--- config.mk ---
export PLATFORM = ihp-sg13g2
export DESIGN_NAME = multicycle_ctrl
export DESIGN_NICKNAME = d
export VERILOG_FILES = /design/src/rtl/multicycle_ctrl.sv
export SDC_FILE = /design/constraint.sdc
export NUM_CORES = 1
export LEC_CHECK = 0
export BUFFER_PORTS_ARGS = -buffer_cell sg13g2_buf_2
export CAP_MARGIN = 0
export CORE_ASPECT_RATIO = 0.9
export CORE_MARGIN = 18
export CORE_UTILIZATION = 57
export DETAILED_ROUTE_END_ITERATION = 7
export PLACE_DENSITY = 0.87
export SYNTH_ARGS = -nofsm -noshare
export SYNTH_HDL_FRONTEND = slang
export SYNTH_SLANG_ARGS = --single-unit
--- constraint.sdc ---
create_clock -name clk -period 4.04 [get_ports clk]
set_input_delay 0.606 -clock clk [delete_from_list [all_inputs] [get_ports clk]]
set_output_delay 0.606 -clock clk [all_outputs]
set_load 0.02 [all_outputs]
--- src/rtl/multicycle_ctrl.sv ---
// multicycle_ctrl: multicycle RV64I control FSM with memory handshakes, branches, trap/halt and retire counter
module multicycle_ctrl #(
  parameter int MEM_TIMEOUT = 16,
  parameter int CNT_W = 32,
  parameter bit SPLICE_EN = 1'b1
) (
  input  logic             clk,
  input  logic             reset,
  input  logic [31:0]      instruction,
  input  logic             alu_equal,
  input  logic             alu_less,
  input  logic             alu_lessu,
  input  logic             imem_ack,
  input  logic             dmem_ack,
  output logic             imem_req,
  output logic             dmem_req,
  output logic             PCWrite,
  output logic             PCWriteCond,
  output logic             PCWriteState,
  output logic             PCSource,
  output logic             ALUSrcA,
  output logic             LoadAOut,
  output logic             RegWrite,
  output logic             LoadRegA,
  output logic             LoadRegB,
  output logic             DMemOp,
  output logic             LoadMDR,
  output logic             IRWrite,
  output logic [1:0]       ALUSrcB,
  output logic [1:0]       MemToReg,
  output logic [1:0]       LoadSplice,
  output logic [1:0]       StoreSplice,
  output logic [3:0]       ALUOp,
  output logic             halted,
  output logic             trap,
  output logic [1:0]       trap_cause,
  output logic [CNT_W-1:0] instret
);
  localparam logic [3:0] ALU_ADD = 4'd0, ALU_SUB = 4'd1, ALU_SLL = 4'd2, ALU_SLT = 4'd3, ALU_SLTU = 4'd4;
  localparam logic [3:0] ALU_XOR = 4'd5, ALU_SRL = 4'd6, ALU_SRA = 4'd7, ALU_OR = 4'd8, ALU_AND = 4'd9;
  localparam int TW = $clog2(MEM_TIMEOUT + 1);
  typedef enum logic [4:0] {
    RST, FETCH, DECODE, MEM_ADDR, LD_REQ, WB_LOAD, SD_REQ, R_EXEC, IMM_EXEC, U_EXEC,
    ARITH_WB, BRANCH, JUMP_LINK, JUMP_JAL, JUMP_JALR, HALT, TRAP
  } state_t;
  state_t           r_state, w_next;
  logic [TW-1:0]    r_cnt;
  logic [CNT_W-1:0] r_instret;
  logic             r_halted, r_trap, w_inst, w_tmo, w_bvalid, w_bcond, w_f7, w_unused;
  logic [1:0]       r_cause, w_cause, w_spl;
  logic [2:0]       w_f3;
  logic [6:0]       w_op;
  logic [3:0]       w_aluop;
  assign w_op = instruction[6:0];
  assign w_f3 = instruction[14:12];
  assign w_f7 = instruction[30];
  assign w_unused = ^{instruction[31], instruction[29:15], instruction[11:7]};
  assign w_tmo = r_cnt == TW'(MEM_TIMEOUT - 1);
  assign w_bvalid = w_f3[2:1] != 2'b01;
  assign w_bcond = (w_f3[2:1] == 2'b00 ? alu_equal : w_f3[2:1] == 2'b10 ? alu_less : alu_lessu) ^ w_f3[0];
  assign w_spl = SPLICE_EN ? w_f3[1:0] : 2'b11;
  assign w_aluop = w_f3 == 3'd0 ? (w_f7 && r_state == R_EXEC ? ALU_SUB : ALU_ADD) :
                   w_f3 == 3'd1 ? ALU_SLL : w_f3 == 3'd2 ? ALU_SLT : w_f3 == 3'd3 ? ALU_SLTU :
                   w_f3 == 3'd4 ? ALU_XOR : w_f3 == 3'd5 ? (w_f7 ? ALU_SRA : ALU_SRL) :
                   w_f3 == 3'd6 ? ALU_OR : ALU_AND;
  assign PCWriteState = PCWrite | (PCWriteCond & w_bcond);
  assign halted = r_halted;
  assign trap = r_trap;
  assign trap_cause = r_cause;
  assign instret = r_instret;
  // next-state and Moore/ack-qualified control flags
  always_comb begin
    w_next = r_state;
    w_cause = r_cause;
    w_inst = 1'b0;
    imem_req = 1'b0;
    dmem_req = 1'b0;
    PCWrite = 1'b0;
    PCWriteCond = 1'b0;
    PCSource = 1'b0;
    ALUSrcA = 1'b0;
    LoadAOut = 1'b0;
    RegWrite = 1'b0;
    LoadRegA = 1'b0;
    LoadRegB = 1'b0;
    DMemOp = 1'b0;
    LoadMDR = 1'b0;
    IRWrite = 1'b0;
    ALUSrcB = 2'd0;
    MemToReg = 2'd0;
    LoadSplice = 2'd0;
    StoreSplice = 2'd0;
    ALUOp = ALU_ADD;
    case (r_state)
      RST: w_next = FETCH;
      FETCH: begin
        imem_req = 1'b1;
        ALUSrcB = 2'd1;
        IRWrite = imem_ack;
        PCWrite = imem_ack;
        w_next = imem_ack ? DECODE : w_tmo ? TRAP : FETCH;
        w_cause = 2'b10;
      end
      DECODE: begin
        LoadRegA = 1'b1;
        LoadRegB = 1'b1;
        LoadAOut = 1'b1;
        ALUSrcB = 2'd2;
        w_next = (w_op == 7'b0000011 || w_op == 7'b0100011) ? MEM_ADDR :
                 w_op == 7'b0010011 ? IMM_EXEC : w_op == 7'b0110011 ? R_EXEC :
                 w_op == 7'b0110111 ? U_EXEC : w_op == 7'b1100011 ? BRANCH :
                 (w_op == 7'b1101111 || w_op == 7'b1100111) ? JUMP_LINK :
                 w_op == 7'b1110011 ? HALT : TRAP;
        w_cause = 2'b01;
        w_inst = w_op == 7'b1110011;
      end
      MEM_ADDR: begin
        ALUSrcA = 1'b1;
        ALUSrcB = 2'd2;
        LoadAOut = 1'b1;
        w_next = w_op[5] ? SD_REQ : LD_REQ;
      end
      LD_REQ: begin
        dmem_req = 1'b1;
        LoadMDR = dmem_ack;
        w_next = dmem_ack ? WB_LOAD : w_tmo ? TRAP : LD_REQ;
        w_cause = 2'b11;
      end
      WB_LOAD: begin
        RegWrite = 1'b1;
        MemToReg = 2'd1;
        LoadSplice = w_spl;
        w_next = FETCH;
        w_inst = 1'b1;
      end
      SD_REQ: begin
        dmem_req = 1'b1;
        DMemOp = 1'b1;
        StoreSplice = w_spl;
        w_next = dmem_ack ? FETCH : w_tmo ? TRAP : SD_REQ;
        w_cause = 2'b11;
        w_inst = dmem_ack;
      end
      R_EXEC: begin
        ALUSrcA = 1'b1;
        LoadAOut = 1'b1;
        ALUOp = w_aluop;
        w_next = ARITH_WB;
      end
      IMM_EXEC: begin
        ALUSrcA = 1'b1;
        ALUSrcB = 2'd2;
        LoadAOut = 1'b1;
        ALUOp = w_aluop;
        w_next = ARITH_WB;
      end
      U_EXEC: begin
        ALUSrcB = 2'd2;
        LoadAOut = 1'b1;
        w_next = ARITH_WB;
      end
      ARITH_WB: begin
        RegWrite = 1'b1;
        w_next = FETCH;
        w_inst = 1'b1;
      end
      BRANCH: begin
        PCWriteCond = w_bvalid;
        PCSource = 1'b1;
        w_next = w_bvalid ? FETCH : TRAP;
        w_cause = 2'b01;
        w_inst = w_bvalid;
      end
      JUMP_LINK: begin
        RegWrite = 1'b1;
        MemToReg = 2'd2;
        w_next = w_op[3] ? JUMP_JAL : JUMP_JALR;
      end
      JUMP_JAL: begin
        PCWrite = 1'b1;
        PCSource = 1'b1;
        w_next = FETCH;
        w_inst = 1'b1;
      end
      JUMP_JALR: begin
        PCWrite = 1'b1;
        ALUSrcA = 1'b1;
        ALUSrcB = 2'd2;
        w_next = FETCH;
        w_inst = 1'b1;
      end
      HALT, TRAP: w_next = r_state;
      default: w_next = RST;
    endcase
  end
  // state, wait counter, retire counter and registered status
  always_ff @(posedge clk) begin
    if (!reset) begin
      r_state <= RST;
      r_cnt <= '0;
      r_instret <= '0;
      r_halted <= 1'b0;
      r_trap <= 1'b0;
      r_cause <= 2'b00;
    end else begin
      r_state <= w_next;
      r_cnt <= w_next != r_state ? '0 : r_cnt + TW'(imem_req | dmem_req);
      r_instret <= r_instret + CNT_W'(w_inst);
      r_halted <= w_next == HALT;
      r_trap <= w_next == TRAP;
      r_cause <= w_next == TRAP ? w_cause : 2'b00;
    end
  end
endmodule

==> implementation parameters, run 1 <==
Parameter                              Value

Timing
  Final Hold Vio Count ... 0
  Actual transition at the worst max-transition pin ... 0.335 ns
  Setup repair after global routing missed its margin ... false
  Total setup violations reported at the end of the flow ... 0
  Final-layout worst hold slack ... 0.316 ns
  Minimum period implied by the final worst setup slack ... 2.28 ns
  Period utilization ... 56.4%
  Final setup TNS ... 0 ns
  Pins over their fanout limit ... 0
  Relative slew slack ... 86.6%
  Worst Skew ... 0.00751 ns
  Maximum clock frequency ... 439 MHz
  Max Transition Viols Final ... 0

Critical path
  Category of the worst setup path capture point ... primary output
  Reg2reg path depth ... 12
  Critical Path Fanout Max ... 8
  Startpoint types ... flop
  Crit Path Category ... flop to primary output
  Required time of the critical path ... 3.43 ns
  CP arrival ... 1.67 ns

Detailed routing
  DRC Markers ... 0
  Total wire length after detailed routing ... 11400 um
  Detail Route Antenna Nets ... 0
  Metal4 wire length ... 350 um
  Amount of wire on Metal3 after detailed routing ... 4630 um
  Via count normalized by instance count ... 5.85
  TritonRoute pass-1 iters ... 4
  Total vias in the final route ... 3025
  Average wire length per cell after detail routing ... 22.0 um
  Starting DRC count in detailed routing ... 214
  Wire length on Metal2 ... 6390 um

Global route
  Total overflow reported by the global router ... 0
  First-pass GRT wire length ... 18100 um
  Largest net degree at the start of global routing ... 9
  Vias in the first global route ... 2953
  Antenna violations before repair ... 0
  Global Route Usage Sum ... 8.85%

Placed design
  DP HPWL ... 9130 um
  Count of input and output buffers ... 79
  Final weighted congestion of routability-driven global placement ... 0.520

Logic synthesis
  Largest area contributor in the netlist ... sg13g2_dfrbpq_1
  Synth Instances ... 384
  Post-synthesis average cell area ... 14.2 sq um
  Number of warnings reported in the yosys synthesis log ... 1
  Cell Area, Synth ... 0.00547 sq mm
  Sequential element share of the synthesized area ... 40.3%
  Number of different library cells in the post-synthesis netlist ... 32
  Top cells by area, synth ... sg13g2_dfrbpq_1, sg13g2_xor2_1, sg13g2_nor2_1
  Area fraction of the dominant cell type after synthesis ... 40.3%
  Synthesis-stage register bit count ... 45

CTS
  CTS tree ... built
  Number of hold buffers added after CTS ... 0
  Register clock-pin slew on the reported worst setup and hold paths ... 0.04 ns
  Number of buffers on the longest clock path ... 2
  Worst skew pair latency ... 0.24 ns
  Resized Gates After CTS ... 0
  Post-CTS Setup Inserts ... 0
  Total CTS buffers ... 9
  Clock tree root buffer cell ... sg13g2_buf_4
  Sink count of the clock tree ... 45
  Max H-tree Level ... 3

Pwr
  Combinational share of power ... 11.3%
  Share of total power consumed by net switching ... 18.9%
  Leak pwr ... 0.197 uW
  Clock power share ... 20.6%
  Worst voltage drop across the vdd grid ... 0.00269 V
  Cell area power density ... 136 mW/mm^2
  Flop pwr share ... 68.2%
  Internal Dissipation ... 726 uW
  Net switching component of the power ... 169 uW

Finish
  Ant diodes ... 0
  Fraction of final layout cells sized beyond drive strength 1 ... 17.6%
  Count of nets after finishing ... 555
  Area added between synthesis and finish ... 20.7%

Die
  Num rows ... 24
  DIE AREA ... 0.0179 sq mm
  Number of ports placed on the die boundary ... 101
  Die Width ... 139 um
  Starting density of the core ... 58.7%
  Tapcell count ... 0
  Core Box Area ... 0.00932 sq mm
  Vertical die dimension ... 129 um

Min path
  Number of cells on the worst hold path ... 2
  Worst hold-check path type ... flop to flop

Run
  Number of violations of the max-capacitance limit ... 0

Outcome
  Run status ... completed
power by group through the flow:
stage / Sequential, uW / Clock (uW) / Combinational, uW
after floorplan: 617 / 0 / 68.9
after global placement: 618 / 0 / 95.3
after detailed placement: 619 / 0 / 98.2
after CTS: 610 / 188 / 98.6
after global routing: 610 / 204 / 111
final: 611 / 184 / 101
cell families after synthesis:
kind of cell | share of synthesized area [%]
DFF | 40.3
and+or+nand+nor | 33.8
xor gates and xnor gates | 10.4
AOI/OAI and AO/OA | 9.39
other | 0.133
muxes | 0.664
buffers and inverters | 5.34
critical path, stage by stage, from the launching register on:
cell and delay (ns):
sg13g2_dfrbpq_1 0.27, sg13g2_buf_1 0.20, sg13g2_inv_1 0.13, sg13g2_nor2_1 0.22
sg13g2_a22oi_1 0.17, sg13g2_nor2_1 0.14, sg13g2_a22oi_1 0.10, sg13g2_o21ai_1 0.10
sg13g2_buf_2 0.12
worst paths after layout:
| path | start | to | slack (ns) |
|---|---|---|---|
| setup / recovery | r_state[3] | ALUOp[0] | 1.76 |
| setup reg to reg | r_state[0] | instret[4] | 1.95 |
| hold / removal | instret[31] | instret[31] | 0.32 |
| hold reg to reg | instret[31] | instret[31] | 0.32 |
metal layers:
metal | share of wire [%] | vias up | global-route usage [%]
Metal2 | 56 | 1368 | 24.7
Metal3 | 41 | 85 | 12.5
Metal1 | - | 1570 | -
Metal4 | 3.1 | 2 | 0.0547
Metal5 | 0.16 | - | 0
state kept, by name, summed over array words and instances, names as in the netlist:
name,flops
instret,32
r_cnt,5
r_state,5
trap_cause,2
halted,1
cell type report:
| type | instances | area [sq um] |
|---|---|---|
| clock inverter | 3 | 16.3 |
| fill | 471 | 2720 |
| clock buffer | 9 | 131 |
| timing repair buffer | 100 | 869 |
| inverter | 16 | 87.1 |
| sequential | 45 | 2200 |
| multi-input combinational | 299 | 2960 |
| tie | 45 | 327 |
synthesized netlist by cell type (all sizes together):
master / number
a21o: 2
a21oi: 21
a221oi: 3
a22oi: 7
and2: 15
and3: 6
and4: 7
buf: 23
dfrbpq: 45
inv: 16
mux2: 2
nand2: 25
nand2b: 12
nand3: 22
nand3b: 2
nand4: 14
nor2: 58
nor2b: 5
nor3: 19
nor4: 13
o21ai: 19
or2: 6
or3: 2
tiehi: 1
xnor2: 10
xor2: 29
layout by cell type (no fill, tap or decap), types with 2 or more instances in the layout:
| cell | instances |
|---|---|
| sg13g2_mux2_1 | 2 |
| sg13g2_inv_1 | 19 |
| sg13g2_xnor2_1 | 10 |
| sg13g2_nand2b_1 | 12 |
| sg13g2_a21oi_1 | 20 |
| sg13g2_dfrbpq_1 | 45 |
| sg13g2_and2_1 | 15 |
| sg13g2_and4_1 | 6 |
| sg13g2_nor2_1 | 57 |
| sg13g2_or2_1 | 6 |
| sg13g2_buf_4 | 9 |
| sg13g2_nand3b_1 | 2 |
| sg13g2_nor2b_1 | 5 |
| sg13g2_nand4_1 | 14 |
| sg13g2_nand3_1 | 22 |
| sg13g2_a22oi_1 | 7 |
| sg13g2_or3_1 | 2 |
| sg13g2_o21ai_1 | 19 |
| sg13g2_buf_1 | 21 |
| sg13g2_nand2_1 | 25 |
| sg13g2_nor3_1 | 19 |
| sg13g2_tiehi | 45 |
| sg13g2_buf_2 | 79 |
| sg13g2_xor2_1 | 29 |
| sg13g2_a221oi_1 | 3 |
| sg13g2_a21o_1 | 2 |
| sg13g2_nor4_1 | 13 |
| sg13g2_and3_1 | 6 |
metrics by stage:
stage	power (uW)	worst slack, ns	util, %	cells	area [sq um]
finish	896	1.76	70.8	517	6600
detailed placement	717	1.75	69.2	505	6450
global placement	714	1.80	69.2	505	6450
global route	926	1.61	70.8	517	6600
CTS	897	1.79	70.8	517	6600
floorplan	686	2.10	-	428	5790
Power figures use the tool's default switching activity.
==> run 2: changes to the inputs <==
ABC_AREA = 1   (was unset)
CORE_UTILIZATION = 47   (was 57)
PLACE_DENSITY = 0.78   (was 0.87)
clock period = 1.9 ns   (was 4.04 ns; I/O delays follow)
==> run 2 against run 1 <==
The run now ends with setup timing unresolved; sequential power rose by 110%; critical path depth increased by 10; combinational power up 130%; sequential share of layout area fell by 0.69 points; sequential cell count did not move; largest power group unchanged; highest routed layer is now Metal4.
==> implementation parameters, run 2 <==
Parameter                              Value

Detailed routing
  DRC Markers ... 0 (unchanged)
  Detail Route Antenna Nets ... 0 (unchanged)
  Total wire length after detailed routing ... 10900 um (-4.1%)
  Via count normalized by instance count ... 4.99 (-15%)
  TritonRoute pass-1 iters ... 7 (+3)
  Total vias in the final route ... 2921 (-3.4%)
  Starting DRC count in detailed routing ... 174 (-19%)
  Average wire length per cell after detail routing ... 18.7 um (-15%)

Global route
  Global Route Usage Sum ... 7.92% (-0.93 points)
  Antenna violations before repair ... 0 (unchanged)
  Largest net degree at the start of global routing ... 9 (unchanged)
  First-pass GRT wire length ... 17200 um (-5.0%)
  Vias in the first global route ... 2912 (-1.4%)
  Total overflow reported by the global router ... 0 (unchanged)

Critical path
  Critical Path Fanout Max ... 7 (-1)
  Category of the worst setup path capture point ... flop
  Startpoint types ... flop
  Category of cells accounting for the largest share of critical-path delay ... simple AND/OR/NAND/NOR gates
  Slowest stage cell on the critical path ... sg13g2_dfrbpq_2
  FF-to-FF End ... instret[31]
  Crit Path Category ... flop to flop
  Ordered cell list for the critical path ... inv_4 > nor3_2 > buf_2 > nand2_2 > nor2_2 > nor2_2 > nand2_2 > nand4_1 > nor3_2 > nand4_1 > nor3_2 > nand4_1 > buf_4 > nor3_2 > buf_8 > nand2_2 > nand2b_2 > nor2b_2
  Delay of the slowest cell on the worst path ... 0.21 ns (-0.06 ns)
  Buffers and inverters on the worst path ... 4 (+1)
  CP arrival ... 2.09 ns (+0.42 ns)
  Cell repeated most along the worst path ... sg13g2_nor3_2
  R2r setup slk ... -0.07 ns (-2.02 ns)
  R2r startpoint ... r_state[1]
  Required time of the critical path ... 2.01 ns (-1.42 ns)
  Reg2reg path depth ... 18 (+6)

CTS
  Worst skew pair latency ... 0.23 ns (about the same)
  Number of buffers on the longest clock path ... 2 (unchanged)
  CTS tree ... built
  Max H-tree Level ... 3 (unchanged)
  Number of hold buffers added after CTS ... 0 (unchanged)
  Total CTS buffers ... 9 (unchanged)
  Register clock-pin slew on the reported worst setup and hold paths ... 0.04 ns (about the same)
  Clock tree root buffer cell ... sg13g2_buf_4
  Sink count of the clock tree ... 45 (unchanged)

Timing
  Minimum period implied by the final worst setup slack ... 1.97 ns
  Worst Setup Slack, final ... -0.0749 ns (-1.84 ns)
  Pins over their fanout limit ... 0 (unchanged)
  Setup repair after global routing missed its margin ... true
  Relative slew slack ... 88.8% (+2.2 points)
  Final-layout worst hold slack ... 0.266 ns (-0.0491 ns)
  Actual transition at the worst max-transition pin ... 0.281 ns (-0.0543 ns)
  Total setup violations reported at the end of the flow ... 9 (+9)
  Period utilization ... 104%
  Maximum clock frequency ... 506 MHz
  Worst Skew ... 0.00875 ns (+0.00124 ns)
  Max Transition Viols Final ... 0 (unchanged)
  Final Hold Vio Count ... 0 (unchanged)

Outcome
  Run status ... complete, but fails checks
  Violations in the final reports ... setup timing

Pwr
  Cell area power density ... 289 mW/mm^2 (+110%)
  Leak pwr ... 0.236 uW (+19%)
  Total Power ... 1950 uW (+120%)
  Worst voltage drop across the vdd grid ... 0.00314 V (+16%)

Logic synthesis
  Area fraction of the dominant cell type after synthesis ... 45.4% (+5.1 points)
  Sequential element share of the synthesized area ... 45.4% (+5.1 points)
  Synthesis-stage register bit count ... 45 (unchanged)
  Top cells by area, synth ... sg13g2_dfrbpq_1, sg13g2_nor2_1, sg13g2_nor3_1
  Most numerous cell types in the synthesized netlist ... sg13g2_nor2_1, sg13g2_inv_1, sg13g2_dfrbpq_1, sg13g2_nor3_1, sg13g2_nand2_1
  Synth Instances ... 375 (-2.3%)
  Largest area contributor in the netlist ... sg13g2_dfrbpq_1
  Number of different library cells in the post-synthesis netlist ... 28 (-13%)
  Most used standard cell by instance count after synthesis ... sg13g2_nor2_1
  Post-synthesis average cell area ... 12.9 sq um (-9.1%)
  Number of warnings reported in the yosys synthesis log ... 1 (unchanged)
  Ys flop type ... sg13g2_dfrbpq_1
  Cell Area, Synth ... 0.00485 sq mm (-11%)

Run
  Number of violations of the max-capacitance limit ... 0 (unchanged)

Finish
  Max FFs per register ... 32 (unchanged)
  Count of nets after finishing ... 619 (+12%)
  Non-filler cells, final ... 585 (+13%)
  Fraction of final layout cells sized beyond drive strength 1 ... 24.1% (+6.5 points)
  Finished layout cell area ... 0.00675 sq mm (+2.4%)
  Layout filler cell count ... 546 (+16%)
  Post-layout util ... 67.1% (-3.7 points)
  Commonest non-fill, non-tap cells in the layout ... sg13g2_buf_2, sg13g2_buf_1, sg13g2_nor2_1, sg13g2_inv_1, sg13g2_tiehi
  Ant diodes ... 0 (unchanged)
  Leading cell type in the layout, fill and taps excluded ... sg13g2_buf_2
  Area added between synthesis and finish ... 39.2%

Die
  Core Box Area ... 0.0101 sq mm (+8.1%)
  Tapcell count ... 0 (unchanged)
  Vertical die dimension ... 132 um (+2.7%)
  Num rows ... 25 (+4.2%)
  DIE AREA ... 0.0189 sq mm (+5.6%)
  Starting density of the core ... 48.2% (-10 points)
  Number of ports placed on the die boundary ... 101 (unchanged)
  Die Width ... 143 um (+2.8%)

Min path
  Hold Path Origin ... reset
  Endpoint of the worst hold path ... r_state[3]
  Worst hold-check path type ... input port to flop
  Number of cells on the worst hold path ... 3 (+1)

Placed design
  Final weighted congestion of routability-driven global placement ... 0.490 (-5.8%)
  Placed standard-cell area ... 0.00629 sq mm (-2.6%)
  Placed cell count ... 548 (+8.5%)
  Count of input and output buffers ... 79 (unchanged)
  DP HPWL ... 8810 um (-3.4%)
run 2: changes by cell type after synthesis, sizes merged, moves of 14 or more:
cell   before  now
nand2      25   47
and2       15    1
inv        16   66
nor3       19   49
buf        23    5
nor2       58   81
xor2       29    1
run 2: cell type report:
cell class	instances	area, sq um	area share (%)
sequential	45	2210	32.7
multi-input combinational	258	2350	34.8
tie	45	327	4.84
clock inverter	3	16.3	0.242
timing repair buffer	155	1320	19.5
inverter	66	377	5.59
clock buffer	13	160	2.36
run 2: worst register-to-register path: cells and delay by family, from the launching register on:
family	cells	stage delay, ns
DFF	1	0.21
buffers and inverters	4	0.39
and+or+nand+nor	14	1.26
run 2: cell families (layout without fill, tap and decap cells):
| family | after synthesis | count (layout) | synth area share [%] |
|---|---|---|---|
| simple gates | 226 | 226 | 39.3 |
| buf+inv | 71 | 237 | 8.56 |
| flops | 45 | 45 | 45.4 |
| compound gates | 28 | 28 | 5.31 |
| xor+xnor | 4 | 4 | 1.20 |
| other cells | 1 | 45 | 0.150 |
run 2: routing by layer:
layer | global-route usage [%] | vias up | wire length [um]
Metal5 | 0 | - | 0
Metal4 | 0.266 | 0 | 523
Metal3 | 12.1 | 91 | 4350
Metal2 | 20.2 | 1225 | 6050
Metal1 | - | 1605 | -
run 2: worst max path at each step:
stage                        start          end  slack [ns]  cells after the start
CTS                     r_state[1]  instret[31]       -0.09                     17
detailed placement  instruction[2]  instret[24]       -0.12                     18
global placement    instruction[3]  instret[31]       -0.09                     19
global route            r_state[1]  instret[31]       -0.21                     18
floorplan               r_state[4]  instret[28]       -0.19                     16
finish                  r_state[1]  instret[31]       -0.07                     18
run 2: timing repair:
item                                    in CTS  in global routing
endpoints found under the setup margin       8                 24
setup buffers                               13                 13
gates resized for setup                      2                 27
pin swaps                                    7                 13
run 2: power by group:
group | total, uW | internal (uW) | switching [uW]
combinational | 233 | 86.9 | 146
sequential | 1300 | 1300 | 8.10
clock | 415 | 202 | 213
total | 1950 | 1580 | 367
run 2: per-stage QoR:
step                setup slack, ns  setup TNS, ns
floorplan                    -0.192          -1.18
global placement            -0.0932         -0.489
detailed placement           -0.124         -0.875
CTS                         -0.0903         -0.410
global route                 -0.206          -1.88
finish                      -0.0749         -0.345
